==> config.mk <==
export PLATFORM = asap7
export DESIGN_NAME = keyboard_core_flat
export DESIGN_NICKNAME = d
export VERILOG_FILES = /design/src/rtl/keyboard_core_if.sv /design/src/rtl/keyboard_core.sv /design/src/flat_wrapper.sv
export SDC_FILE = /design/constraint.sdc
export NUM_CORES = 1
export LEC_CHECK = 0
export ABC_AREA = 1
export BUFFER_PORTS_ARGS = -buffer_cell BUFx2_ASAP7_75t_R
export CAP_MARGIN = 20
export CELL_PAD_IN_SITES_DETAIL_PLACEMENT = 0
export CELL_PAD_IN_SITES_GLOBAL_PLACEMENT = 1
export CORE_MARGIN = 0.75
export CORE_UTILIZATION = 46
export CORNER = TC
export CTS_CLUSTER_DIAMETER = 30
export DETAILED_ROUTE_END_ITERATION = 10
export PLACE_DENSITY = 0.88
export SETUP_SLACK_MARGIN = 50.0
export SYNTH_ARGS = -nofsm -noshare
export SYNTH_HDL_FRONTEND = slang
export SYNTH_SLANG_ARGS = --single-unit
==> constraint.sdc <==
# times in ps, capacitances in fF
create_clock -name clk -period 305 [get_ports clk]
set_input_delay 15.25 -clock clk [delete_from_list [all_inputs] [get_ports clk]]
set_output_delay 15.25 -clock clk [all_outputs]
set_load 10 [all_outputs]
==> src/rtl/keyboard_core_if.sv <==
`default_nettype none
// ============================================================================
//  Module      : keyboard_core_if
//  Description : Bundle of the keyboard scanner's enables, SKCTL controls,
//                key-matrix lines and SKSTAT/KBCODE/IRQ-request outputs.
//                The master side is the scanner core; the slave side is the
//                surrounding chip logic and the physical key matrix.
//  Revision    : 1.0  initial release
// ============================================================================
interface keyboard_core_if;
    logic       enn;        // 1.79MHz negative-edge enable
    logic       enp;        // 1.79MHz positive-edge enable (port parity only)
    logic       scanEn;     // SKCTL bit1
    logic       debEn;      // SKCTL bit0
    logic       kr1;        // key return, active-low
    logic       kr2;        // modifier return, active-low
    logic [5:0] kOut;       // matrix scan address
    logic [7:0] kbcode;     // {ctrl, shift, addr}
    logic       keyDown;    // SKSTAT key depressed
    logic       shiftDown;  // SKSTAT shift held
    logic       setKey;     // key IRQ request
    logic       setBreak;   // break IRQ request

    modport master (
        input  enn, enp, scanEn, debEn, kr1, kr2,
        output kOut, kbcode, keyDown, shiftDown, setKey, setBreak
    );

    modport slave (
        output enn, enp, scanEn, debEn, kr1, kr2,
        input  kOut, kbcode, keyDown, shiftDown, setKey, setBreak
    );
endinterface
`default_nettype wire

==> src/rtl/keyboard_core.sv <==
`default_nettype none
// ============================================================================
//  Module      : keyboard_core
//  Description : POKEY keyboard scanner. Walks the 64-key matrix, samples the
//                key and modifier return lines once per scan address,
//                debounces a single tracked key with a two-pass compare FSM,
//                latches KBCODE and raises key/break IRQ request pulses.
//  Revision    : 1.0  initial release
// ============================================================================
module keyboard_core #(
    parameter int SCAN_DIV = 114
) (
    input  logic            clk,
    input  logic            reset_n,
    keyboard_core_if.master kb
);

    typedef enum logic [1:0] {
        ST_IDLE    = 2'd0,
        ST_CONFIRM = 2'd1,
        ST_HELD    = 2'd2,
        ST_RELEASE = 2'd3
    } state_t;

    localparam int                 c_DIV_W    = (SCAN_DIV > 2) ? $clog2(SCAN_DIV) : 1;
    localparam logic [c_DIV_W-1:0] c_DIV_LAST = c_DIV_W'(SCAN_DIV - 1);
    localparam logic [5:0]         c_ADDR_CTRL  = 6'h00;
    localparam logic [5:0]         c_ADDR_SHIFT = 6'h10;
    localparam logic [5:0]         c_ADDR_BREAK = 6'h30;

    logic [c_DIV_W-1:0] r_div;
    logic [5:0]         r_addr;
    logic               r_ctrl;
    logic               r_shift;
    logic               r_brk;
    logic               r_setbrk;

    state_t             r_state;
    logic [5:0]         r_cmp;
    logic [7:0]         r_kbcode;
    logic               r_keydown;
    logic               r_setkey;

    state_t             w_state_nxt;
    logic [5:0]         w_cmp_nxt;
    logic [7:0]         w_kbcode_nxt;
    logic               w_keydown_nxt;
    logic               w_accept;

    logic               w_sample;
    logic               w_key;
    logic               w_mod;
    logic               w_match;
    logic               w_brk_evt;
    logic               w_unused_enp;

    // The return lines are active-low; a sample happens on the last enn of each address slot.
    assign w_sample     = kb.enn && (r_div == c_DIV_LAST);
    assign w_key        = ~kb.kr1;
    assign w_mod        = ~kb.kr2;
    assign w_match      = (r_addr == r_cmp);
    assign w_brk_evt    = w_sample && (r_addr == c_ADDR_BREAK) && w_mod && !r_brk;
    assign w_unused_enp = kb.enp;

    assign kb.kOut      = r_addr;
    assign kb.kbcode    = r_kbcode;
    assign kb.keyDown   = r_keydown;
    assign kb.shiftDown = r_shift;
    assign kb.setKey    = r_setkey;
    assign kb.setBreak  = r_setbrk;

    // Scan divider, address walk, modifier latches and the break request pulse.
    always_ff @(posedge clk) begin
        if (!reset_n || !kb.scanEn) begin
            r_div    <= '0;
            r_addr   <= 6'd0;
            r_ctrl   <= 1'b0;
            r_shift  <= 1'b0;
            r_brk    <= 1'b0;
            r_setbrk <= 1'b0;
        end else if (kb.enn) begin
            r_setbrk <= w_brk_evt;
            if (w_sample) begin
                r_div  <= '0;
                r_addr <= r_addr + 6'd1;
                if (r_addr == c_ADDR_CTRL)  r_ctrl  <= w_mod;
                if (r_addr == c_ADDR_SHIFT) r_shift <= w_mod;
                if (r_addr == c_ADDR_BREAK) r_brk   <= w_mod;
            end else begin
                r_div <= r_div + 1'b1;
            end
        end
    end

    // Debounce FSM register; KBCODE survives a scan disable, everything else is cleared.
    always_ff @(posedge clk) begin
        if (!reset_n) begin
            r_state   <= ST_IDLE;
            r_cmp     <= 6'd0;
            r_kbcode  <= 8'h00;
            r_keydown <= 1'b0;
            r_setkey  <= 1'b0;
        end else if (!kb.scanEn) begin
            r_state   <= ST_IDLE;
            r_keydown <= 1'b0;
            r_setkey  <= 1'b0;
        end else if (kb.enn) begin
            r_state   <= w_state_nxt;
            r_cmp     <= w_cmp_nxt;
            r_kbcode  <= w_kbcode_nxt;
            r_keydown <= w_keydown_nxt;
            r_setkey  <= w_accept;
        end
    end

    // Next-state logic: outside IDLE only the tracked address is looked at.
    always_comb begin
        w_state_nxt   = r_state;
        w_cmp_nxt     = r_cmp;
        w_kbcode_nxt  = r_kbcode;
        w_keydown_nxt = r_keydown;
        w_accept      = 1'b0;
        if (w_sample) begin
            case (r_state)
                ST_IDLE: begin
                    if (w_key) begin
                        w_cmp_nxt = r_addr;
                        if (kb.debEn) w_state_nxt = ST_CONFIRM;
                        else          w_accept    = 1'b1;
                    end
                end
                ST_CONFIRM: begin
                    if (w_match) begin
                        if (w_key) w_accept    = 1'b1;
                        else       w_state_nxt = ST_IDLE;
                    end
                end
                ST_HELD: begin
                    if (w_match && !w_key) begin
                        if (kb.debEn) begin
                            w_state_nxt = ST_RELEASE;
                        end else begin
                            w_state_nxt   = ST_IDLE;
                            w_keydown_nxt = 1'b0;
                        end
                    end
                end
                ST_RELEASE: begin
                    if (w_match) begin
                        if (w_key) begin
                            w_state_nxt = ST_HELD;
                        end else begin
                            w_state_nxt   = ST_IDLE;
                            w_keydown_nxt = 1'b0;
                        end
                    end
                end
                default: w_state_nxt = ST_IDLE;
            endcase
            if (w_accept) begin
                w_kbcode_nxt  = {r_ctrl, r_shift, r_addr};
                w_keydown_nxt = 1'b1;
                w_state_nxt   = ST_HELD;
            end
        end
    end

endmodule
`default_nettype wire

==> src/flat_wrapper.sv <==
// flat-port wrapper written by rule: the top's interface ports become plain ports
module keyboard_core_flat 
#(
    parameter int SCAN_DIV = 114
)
  (clk, reset_n, kb_enn, kb_enp, kb_scanEn, kb_debEn, kb_kr1, kb_kr2, kb_kOut, kb_kbcode, kb_keyDown, kb_shiftDown, kb_setKey, kb_setBreak);
  keyboard_core_if kb_i ();
  input  logic clk;
  input  logic reset_n;
  input wire logic [$bits(kb_i.enn)-1:0] kb_enn;
  input wire logic [$bits(kb_i.enp)-1:0] kb_enp;
  input wire logic [$bits(kb_i.scanEn)-1:0] kb_scanEn;
  input wire logic [$bits(kb_i.debEn)-1:0] kb_debEn;
  input wire logic [$bits(kb_i.kr1)-1:0] kb_kr1;
  input wire logic [$bits(kb_i.kr2)-1:0] kb_kr2;
  output wire logic [$bits(kb_i.kOut)-1:0] kb_kOut;
  output wire logic [$bits(kb_i.kbcode)-1:0] kb_kbcode;
  output wire logic [$bits(kb_i.keyDown)-1:0] kb_keyDown;
  output wire logic [$bits(kb_i.shiftDown)-1:0] kb_shiftDown;
  output wire logic [$bits(kb_i.setKey)-1:0] kb_setKey;
  output wire logic [$bits(kb_i.setBreak)-1:0] kb_setBreak;
  assign kb_i.enn = kb_enn;
  assign kb_i.enp = kb_enp;
  assign kb_i.scanEn = kb_scanEn;
  assign kb_i.debEn = kb_debEn;
  assign kb_i.kr1 = kb_kr1;
  assign kb_i.kr2 = kb_kr2;
  assign kb_kOut = kb_i.kOut;
  assign kb_kbcode = kb_i.kbcode;
  assign kb_keyDown = kb_i.keyDown;
  assign kb_shiftDown = kb_i.shiftDown;
  assign kb_setKey = kb_i.setKey;
  assign kb_setBreak = kb_i.setBreak;
  keyboard_core #(.SCAN_DIV(SCAN_DIV)) u_core (.clk(clk), .reset_n(reset_n), .kb(kb_i));
endmodule
### Yosys cells after proc, flatten, opt, wreduce, memory -nomap -nowiden

Cells that the tools add are included.

* bitwise operators: 2
* equal/unequal tests: 15
* add/sub/neg operators: 2
* reductions and logical operators: 21
* muxes and demuxes: 24

Operators by type and width (count)
* 2-bit 2-to-1 mux: 9
* 3-bit by 2-bit != test with 1-bit output (second input constant): 5
* 1-bit 2-to-1 mux: 11
* 3-bit by 1-bit != test with 1-bit output (second input constant): 3
* 3-bit AND reduction: 3
* 2-bit one-hot mux with 4 select lines: 1
* 8-bit AND reduction: 1
* 7-bit by 1-bit adder with 7-bit output (second input constant): 1
* 7-bit == test (second input constant): 1
* 7-bit 2-to-1 mux: 1
* 7-bit AND reduction: 1
* 6-bit by 1-bit adder with 6-bit output (second input constant): 1
* 6-bit by 5-bit == test with 1-bit output (second input constant): 1
* 6-bit == test: 1
* 6-bit == test (second input constant): 1
* 6-bit zero test: 1
* 1-bit logical AND: 5
* 5-bit AND reduction: 1
* 2-bit == test (second input constant): 2
* 1-bit one-hot mux with 2 select lines: 2
* 2-bit AND reduction: 2
* 4-bit AND reduction: 1
* 1-bit zero test: 3
* 3-bit nonzero test: 1
* other kinds (4): 5

* register bits: 35
* output and inout port bits: 18

### Depth between registers and ports, before layout

Gate-level depths: netlist (run 1).

* word-level depth: 6
* mapped depth: 9
* gate-level depth less buffers: 9

### Worst setup path after synthesis (run 1)

OpenSTA, ideal clock, no wires.

* path kind: register -> register
* from: register u_core.r_addr[1], in the netlist u_core.kb.kOut[1]
* to: register u_core.r_kbcode[0], in the netlist u_core.kb.kbcode[0]
* cell stages (with the launch flop): 9
* slack: 26.8 ps
* data arrival time: 257.1 ps
* clock period less this slack: 278.2 ps
* cell sequence: DFFHQNx1 > XOR2x2 > NOR2x2 > NAND3x2 > OAI21x1 > NAND3x2 > BUFx12f > OAI21x1 > AOI21x1

* cells in the longest elaborated chain, start to end: 5

Ends and longest elaborated chain
* start, declared: line keyboard_core.sv:32 `logic [5:0] r_addr;`
* start signal, assigned: line keyboard_core.sv:85 `r_addr <= r_addr + 6'd1;`
* 6-bit == test: line keyboard_core.sv:61 `assign w_match = (r_addr == r_cmp);`
* 1-bit 2-to-1 mux: line keyboard_core.sv:133 `if (w_match) begin`
* 1-bit one-hot mux with 2 select lines: line keyboard_core.sv:124 `case (r_state)`
* 1-bit 2-to-1 mux: line keyboard_core.sv:123 `if (w_sample) begin`
* 4-bit AND reduction (no source line)
* end signal, assigned: line keyboard_core.sv:110 `r_kbcode <= w_kbcode_nxt;`
* end, declared: line keyboard_core.sv:40 `logic [7:0] r_kbcode;`

No other way between the ends. The select of a mux whose other input is x is not followed.
A chain may end at the register's enable or synchronous reset.

### Final worst setup path (run 1)

* from: register u_core.r_div[0]
* to: register u_core.r_kbcode[3], in the netlist u_core.kb.kbcode[3]

* cells in the longest elaborated chain, start to end: 3

Ends and longest elaborated chain
* start, declared: line keyboard_core.sv:31 `logic [c_DIV_W-1:0] r_div;`
* start signal, assigned: line keyboard_core.sv:90 `r_div <= r_div + 1'b1;`
* 7-bit == test: line keyboard_core.sv:58 `assign w_sample = kb.enn && (r_div == c_DIV_LAST);`
* 1-bit logical AND: line keyboard_core.sv:58
* 4-bit AND reduction (no source line)

No other way between the ends.

==> results.tsv, run 1 <==
metric	value	unit
worstSetupStartpoint	u_core.r_div[0]$_SDFFE_PP0P_	
die_x	9.54	µm
grt.total_usage	7.38	%
pre_cts_slack	9.86	ps
crit_fanout	8	
firstDrtPassIters	4	
clock_sinks	35	
m3_length	256	µm
ys_ff_latch	35	
grt_overflow_total	0	
via_per_inst	5.81	
initial_core_util	47.5	%
synth_area_per_cell	0.125	µm²
dpl.hpwl	350	µm
finalWorstSetupSlack	49.1	ps
clkLatencyLatePin	53	ps
cts-root-buf	BUFx2	
routabilityCongestion	0.567	
clk_pin_slew	36	ps
cp-start-kind	flip-flop	
fin_nets	309	
portBuffers	24	
crit_path_end_kind	flip-flop	
rsz0062_at_grt	true	
r2r_cells	8	
whs	3.66	ps
ys_types	29	
finalSetupTns	0	ps
maxCapViolCount	0	
grt_pass1_wl	861	µm
grt_max_degree	15	
syn-cell-area	29.7	µm²
wl_per_cell	1.40	µm
coreArea	62.6	µm²
r2r-start	u_core.r_div[0]$_SDFFE_PP0P_	
crit_required	345	ps
syn_nets	246	
period_share	83.9	%
hold_viol_final	0	
drive_gt1_share	35.8	%
drtIter0Drc	46	
reg2reg_setup_slack	49	ps
crit_path_end	u_core.kb.kbcode[3]$_SDFFE_PN0P_	
cts_tree	done	
final_cell_mix	INVx1 (38), DFFHQNx1 (35), BUFx3 (34)	
fmax	3.91	GHz
vdd_drop_max	0.00218	V
ys_seq_area_share	34.3	%
die_h	9.54	µm
r2r_end	u_core.kb.kbcode[3]$_SDFFE_PN0P_	
slew_headroom	70.2	%
num_vias	2093	
die_area	91.0	µm²
skew	5.60	ps
synth_warnings	1	
hp-class	primary input to flip-flop	
io_pins	26	
worstPathArrival	296	ps
ctsHtreeMaxLevel	2	
crit_type	flip-flop to flip-flop	
drc	0	
worstMarginPinSlew	95.3	ps
slew_viol_final	0	
power_density	6410	mW/mm²
p_leak	38.7	nW
status	complete, no violations	
m2_length	203	µm
antenna_cells	0	
grt_pass1_vias	2065	
finalSetupViolations	0	
netlist_instances	238	
routed_wl	505	µm
rows	29	
clockBufferDepth	2	
syn2layout_area_growth	24.6	%
layout_commonest_cell	INVx1	
detail-route-antenna-nets	0	
period_needed	256	ps
cts_inserted_buffers	5	
m4_length	33	µm
-- routing by layer --
layer  global-route usage (%)  part of all wire, %  vias up
M7                          0                    0        -
M1                          -                    -      881
M2                       16.6                   40     1112
M6                          0                    0        0
M5                       2.21                  2.4        0
M4                       1.98                  6.5       15
M3                       15.0                   51       85
-- area by class of cell --
type                    instances  area [µm²]
flip-flops and latches         35        10.2
multi-input cells             148        16.7
repair buffers                 66        5.60
inverters                      45        2.08
fillers                       335        25.5
clock buffers                   7       0.685
clock inverters                 1      0.0729
well taps                      58        1.69
-- timing repair --
item / in CTS / in global routing
hold buffers: 4 / 0
endpoints found under the hold margin: 3 / 0
cloned: 1 / 1
pin swaps: 15 / 16
setup buffers: 21 / 6
gates resized for setup: 8 / 8
endpoints found under the setup margin: 25 / 21
-- how the worst min path moves through the flow --
stage / startpoint / to / cells after the start
global route: reset_n / u_core.kb.kbcode[7]$_SDFFE_PN0P_ / 4
detailed placement: kb_kr2 / u_core.kb.shiftDown$_SDFFE_PP0P_ / 2
global placement: kb_kr2 / u_core.kb.shiftDown$_SDFFE_PP0P_ / 2
floorplan: kb_kr2 / u_core.kb.shiftDown$_SDFFE_PP0P_ / 1
finish: reset_n / u_core.kb.kbcode[7]$_SDFFE_PN0P_ / 4
CTS: reset_n / u_core.kb.kbcode[6]$_SDFFE_PN0P_ / 4
-- synth_stat cells (all sizes together) --
cell	instances	share of area (%)
AOI211	2	1.2
AO21	14	4.1
NOR2	12	3.9
BUF	11	4.7
AND4	3	1.0
DFFHQN	35	34
AND3	14	4.1
NAND2	21	6.2
NOR3	1	0.54
OR3	10	2.9
OAI21	15	5.9
OR4	1	0.34
XNOR2	6	3.2
INV	45	6.6
AOI21	25	9.8
OR2	1	0.29
XOR2	7	4.0
OA21	7	2.4
AND2	3	0.88
NAND3	4	3.0
OR5	1	0.39
-- critical path, cell delays in order (launching register included) --
cell and delay, ps:
DFFHQNx1 62, INVx1 13, NAND2x1 15, OR3x1 25
NOR2x2 25, AND2x4 32, NAND3x2 35, OAI21x1 18
AOI21x1 14
-- kinds of logic (layout without fill, tap and decap cells) --
| kind of cell | after synthesis | after routing | share of synthesized area, % |
|---|---|---|---|
| AOI/OAI and AO/OA | 63 | 63 | 23.4 |
| xor gates and xnor gates | 13 | 13 | 7.26 |
| buffers and inverters | 56 | 119 | 11.3 |
| DFF | 35 | 35 | 34.3 |
| and+or+nand+nor | 71 | 72 | 23.7 |
-- sequential cells by signal, summed over array words and instances, names as in the netlist --
signal and count:
u_core.r_state 2, u_core.r_cmp 6, u_core.kb.keyDown 1, u_core.kb.kbcode 8, u_core.r_ctrl 1, u_core.kb.kOut 6, u_core.kb.setBreak 1, u_core.r_div 7
u_core.kb.setKey 1, u_core.kb.shiftDown 1, u_core.r_brk 1
-- metrics by stage --
step | instance area (µm²) | util, % | power (mW) | std cells
finish | 37.0 | 59.2 | 0.237 | 360
global route | 37.0 | 59.2 | 0.243 | 360
CTS | 36.2 | 57.8 | 0.238 | 353
detailed placement | 32.7 | 52.2 | 0.155 | 319
global placement | 32.7 | 52.2 | 0.155 | 319
floorplan | 29.8 | - | 0.152 | 238
-- power breakdown --
group	internal [mW]	total, mW	leakage (nW)	switching [mW]
clock network	0.0377	0.0851	0.861	0.0474
logic	0.00630	0.0171	30.2	0.0108
registers	0.135	0.135	7.65	0.000177
No activity file was read; power rests on OpenSTA's default activity.
==> run 2, diff against run 1 <==
- clock period: 305 -> 240 ps (I/O delays scaled with it)
==> run 2 against run 1 <==
  * The flow now finishes with violations (setup timing)
  * Worst setup slack got worse by 67 ps
  * Via count increased by 15%
  * Largest power group unchanged
  * Clock skew increased by 0.22 ps
  * First-iteration DRC count increased by 6.5%
  * Non-clock buffer count increased by 40
  * Critical path depth increased by 2
==> results.tsv, run 2 (same netlist as run 1, synthesis figures left out) <==
metric	value	unit	change
rsz0062_at_grt	true		
routed_wl	649	µm	+29%
grt_pass1_vias	2260		+9.4%
clockBufferDepth	2		unchanged
detail-route-antenna-nets	0		unchanged
wl_per_cell	1.62	µm	+16%
finalSetupViolations	19		+19
ctsHtreeMaxLevel	2		unchanged
finalSetupTns	-166	ps	-166 ps
largest_register_ff_count	8		unchanged
hp-class	primary input to flip-flop		
worstPathArrival	296	ps	about the same
drive_gt1_share	45.6	%	+9.9 points
slowest_delay	60	ps	-2 ps
min_from	kb_enn		
routabilityCongestion	0.558		-1.6%
crit_path_end_kind	flip-flop		
cp-start-kind	flip-flop		
m4_length	50	µm	+52%
r2r_cells	10		+2
drtIter0Drc	49		+6.5%
rows	29		unchanged
grt.total_usage	8.82	%	+1.4 points
clock_sinks	35		unchanged
initial_core_util	47.5	%	unchanged
p_leak	53.6	nW	+38%
crit_type	flip-flop to flip-flop		
slew_viol_final	0		unchanged
clk_pin_slew	33	ps	-3 ps
layout_commonest_cell	BUFx3		
cts_tree	done		
portBuffers	24		unchanged
io_pins	26		unchanged
hold_viol_final	0		unchanged
cts-root-buf	BUFx2		
fin_nets	349		+13%
power_density	7060	mW/mm²	+10%
vdd_drop_max	0.00253	V	+16%
dp_cells	352		+10%
slew_headroom	69.6	%	-0.64 points
num_vias	2411		+15%
fin_cells	400		+11%
reg2reg_setup_slack	-18	ps	-67 ps
coreArea	62.6	µm²	unchanged
grt_overflow_total	0		unchanged
top_layer	M5		
via_per_inst	6.03		+3.7%
hold-path-cell-count	4		unchanged
crit_required	278	ps	-67 ps
violations	setup timing		
m2_length	231	µm	+14%
power	0.302	mW	+27%
nFillCells	269		-20%
dpl.hpwl	410	µm	+17%
grt_pass1_wl	1.00	mm	+16%
cp_cell_sequence	INVx1 -> NAND2x1 -> OR3x1 -> NOR2x2 -> BUFx6f -> NAND2x2 -> NOR2x1 -> INVx1 -> NAND2x1 -> AND3x1		
drc	0		unchanged
maxCapViolCount	0		unchanged
die_x	9.54	µm	unchanged
pre_cts_slack	-15.4	ps	-25.2 ps
status	finished with violations		
crit_fanout	4		-4
r2r_end	u_core.kb.kOut[3]$_SDFFE_PP0P_		
finalWorstSetupSlack	-17.8	ps	-66.9 ps
whs_endpoint	u_core.kb.setBreak$_SDFFE_PP0P_		
syn2layout_area_growth	44.0	%	
antenna_cells	0		unchanged
crit_slowest_cell	DFFHQNx1		
grt_max_degree	14		-1
die_area	91.0	µm²	unchanged
worstMarginPinSlew	97.3	ps	+2.06 ps
die_h	9.54	µm	unchanged
cts_inserted_buffers	5		unchanged
skew	5.81	ps	+0.218 ps
r2r-start	u_core.r_div[0]$_SDFFE_PP0P_		
period_needed	258	ps	+1.92 ps
final_cell_mix	BUFx3 (60), DFFHQNx1 (35), INVx1 (34)		
firstDrtPassIters	4		unchanged
m3_length	349	µm	+36%
clkLatencyLatePin	52	ps	about the same
fmax	3.88	GHz	-0.74%
period_share	107	%	+24 points
[run 2: cell count changes in the layout (fill, tap and decap cells not counted), sizes merged]
cell / before / now
INV: 46 / 45
BUF: 73 / 114
[run 2: worst max path at each step]
stage / start / cells after the start / slack (ps) / endpoint
floorplan: u_core.kb.kOut[1]$_SDFFE_PP0P_ / 8 / -38 / u_core.kb.kbcode[0]$_SDFFE_PN0P_
global placement: u_core.r_cmp[1]$_SDFFE_PN0P_ / 7 / -12 / u_core.kb.kbcode[2]$_SDFFE_PN0P_
detailed placement: u_core.r_cmp[1]$_SDFFE_PN0P_ / 7 / -15 / u_core.kb.kbcode[4]$_SDFFE_PN0P_
CTS: u_core.kb.kOut[1]$_SDFFE_PP0P_ / 8 / -8 / u_core.kb.kbcode[7]$_SDFFE_PN0P_
global route: u_core.r_div[0]$_SDFFE_PP0P_ / 10 / -25 / u_core.kb.kOut[3]$_SDFFE_PP0P_
finish: u_core.r_div[0]$_SDFFE_PP0P_ / 10 / -18 / u_core.kb.kOut[3]$_SDFFE_PP0P_
[run 2: through the flow]
step                area [µm²]  util, %  hold WS (ps)
finish                    42.8     68.4          8.20
global route              42.8     68.4          6.82
CTS                       41.0     65.4          1.70
detailed placement        35.7     57.0          37.3
global placement          35.7     57.0          36.9
floorplan                 29.8        -          15.1
[run 2: what timing repair did]
item,CTS,global route
gates cloned,1,1
endpoints found under the setup margin,39,41
endpoints found under the hold margin,3,5
resized for setup,62,8
hold buffers,4,1
setup buffers,19,14
pin swaps,21,28
[run 2: layout make-up]
class / instances / area (µm²) / area share (%)
sequential: 35 / 10.2 / 23.9
timing repair buffer: 106 / 10.9 / 25.4
tap: 58 / 1.69 / 3.95
inverter: 45 / 2.36 / 5.52
clock buffer: 8 / 0.714 / 1.67
multi-input combinational: 148 / 16.9 / 39.6
[run 2: report_power, final]
part	switching [mW]	total (mW)	internal, mW
clock	0.0580	0.105	0.0467
sequential	0.000190	0.172	0.171
combinational	0.0148	0.0256	0.0107
[run 2: routing by layer]
layer  GRT usage [%]  vias up
M2              18.4     1302
M4              2.25       22
M6                 0        0
M5              2.31        0
M7                 0        -
M1                 -      958
M3              19.4      129
[run 2: worst max-delay path, delay by kind of cell (launching register included)]
family                 cells  cell delay [ps]
buffers and inverters      3               53
flip-flops                 1               60
AND/OR/NAND/NOR            7              130
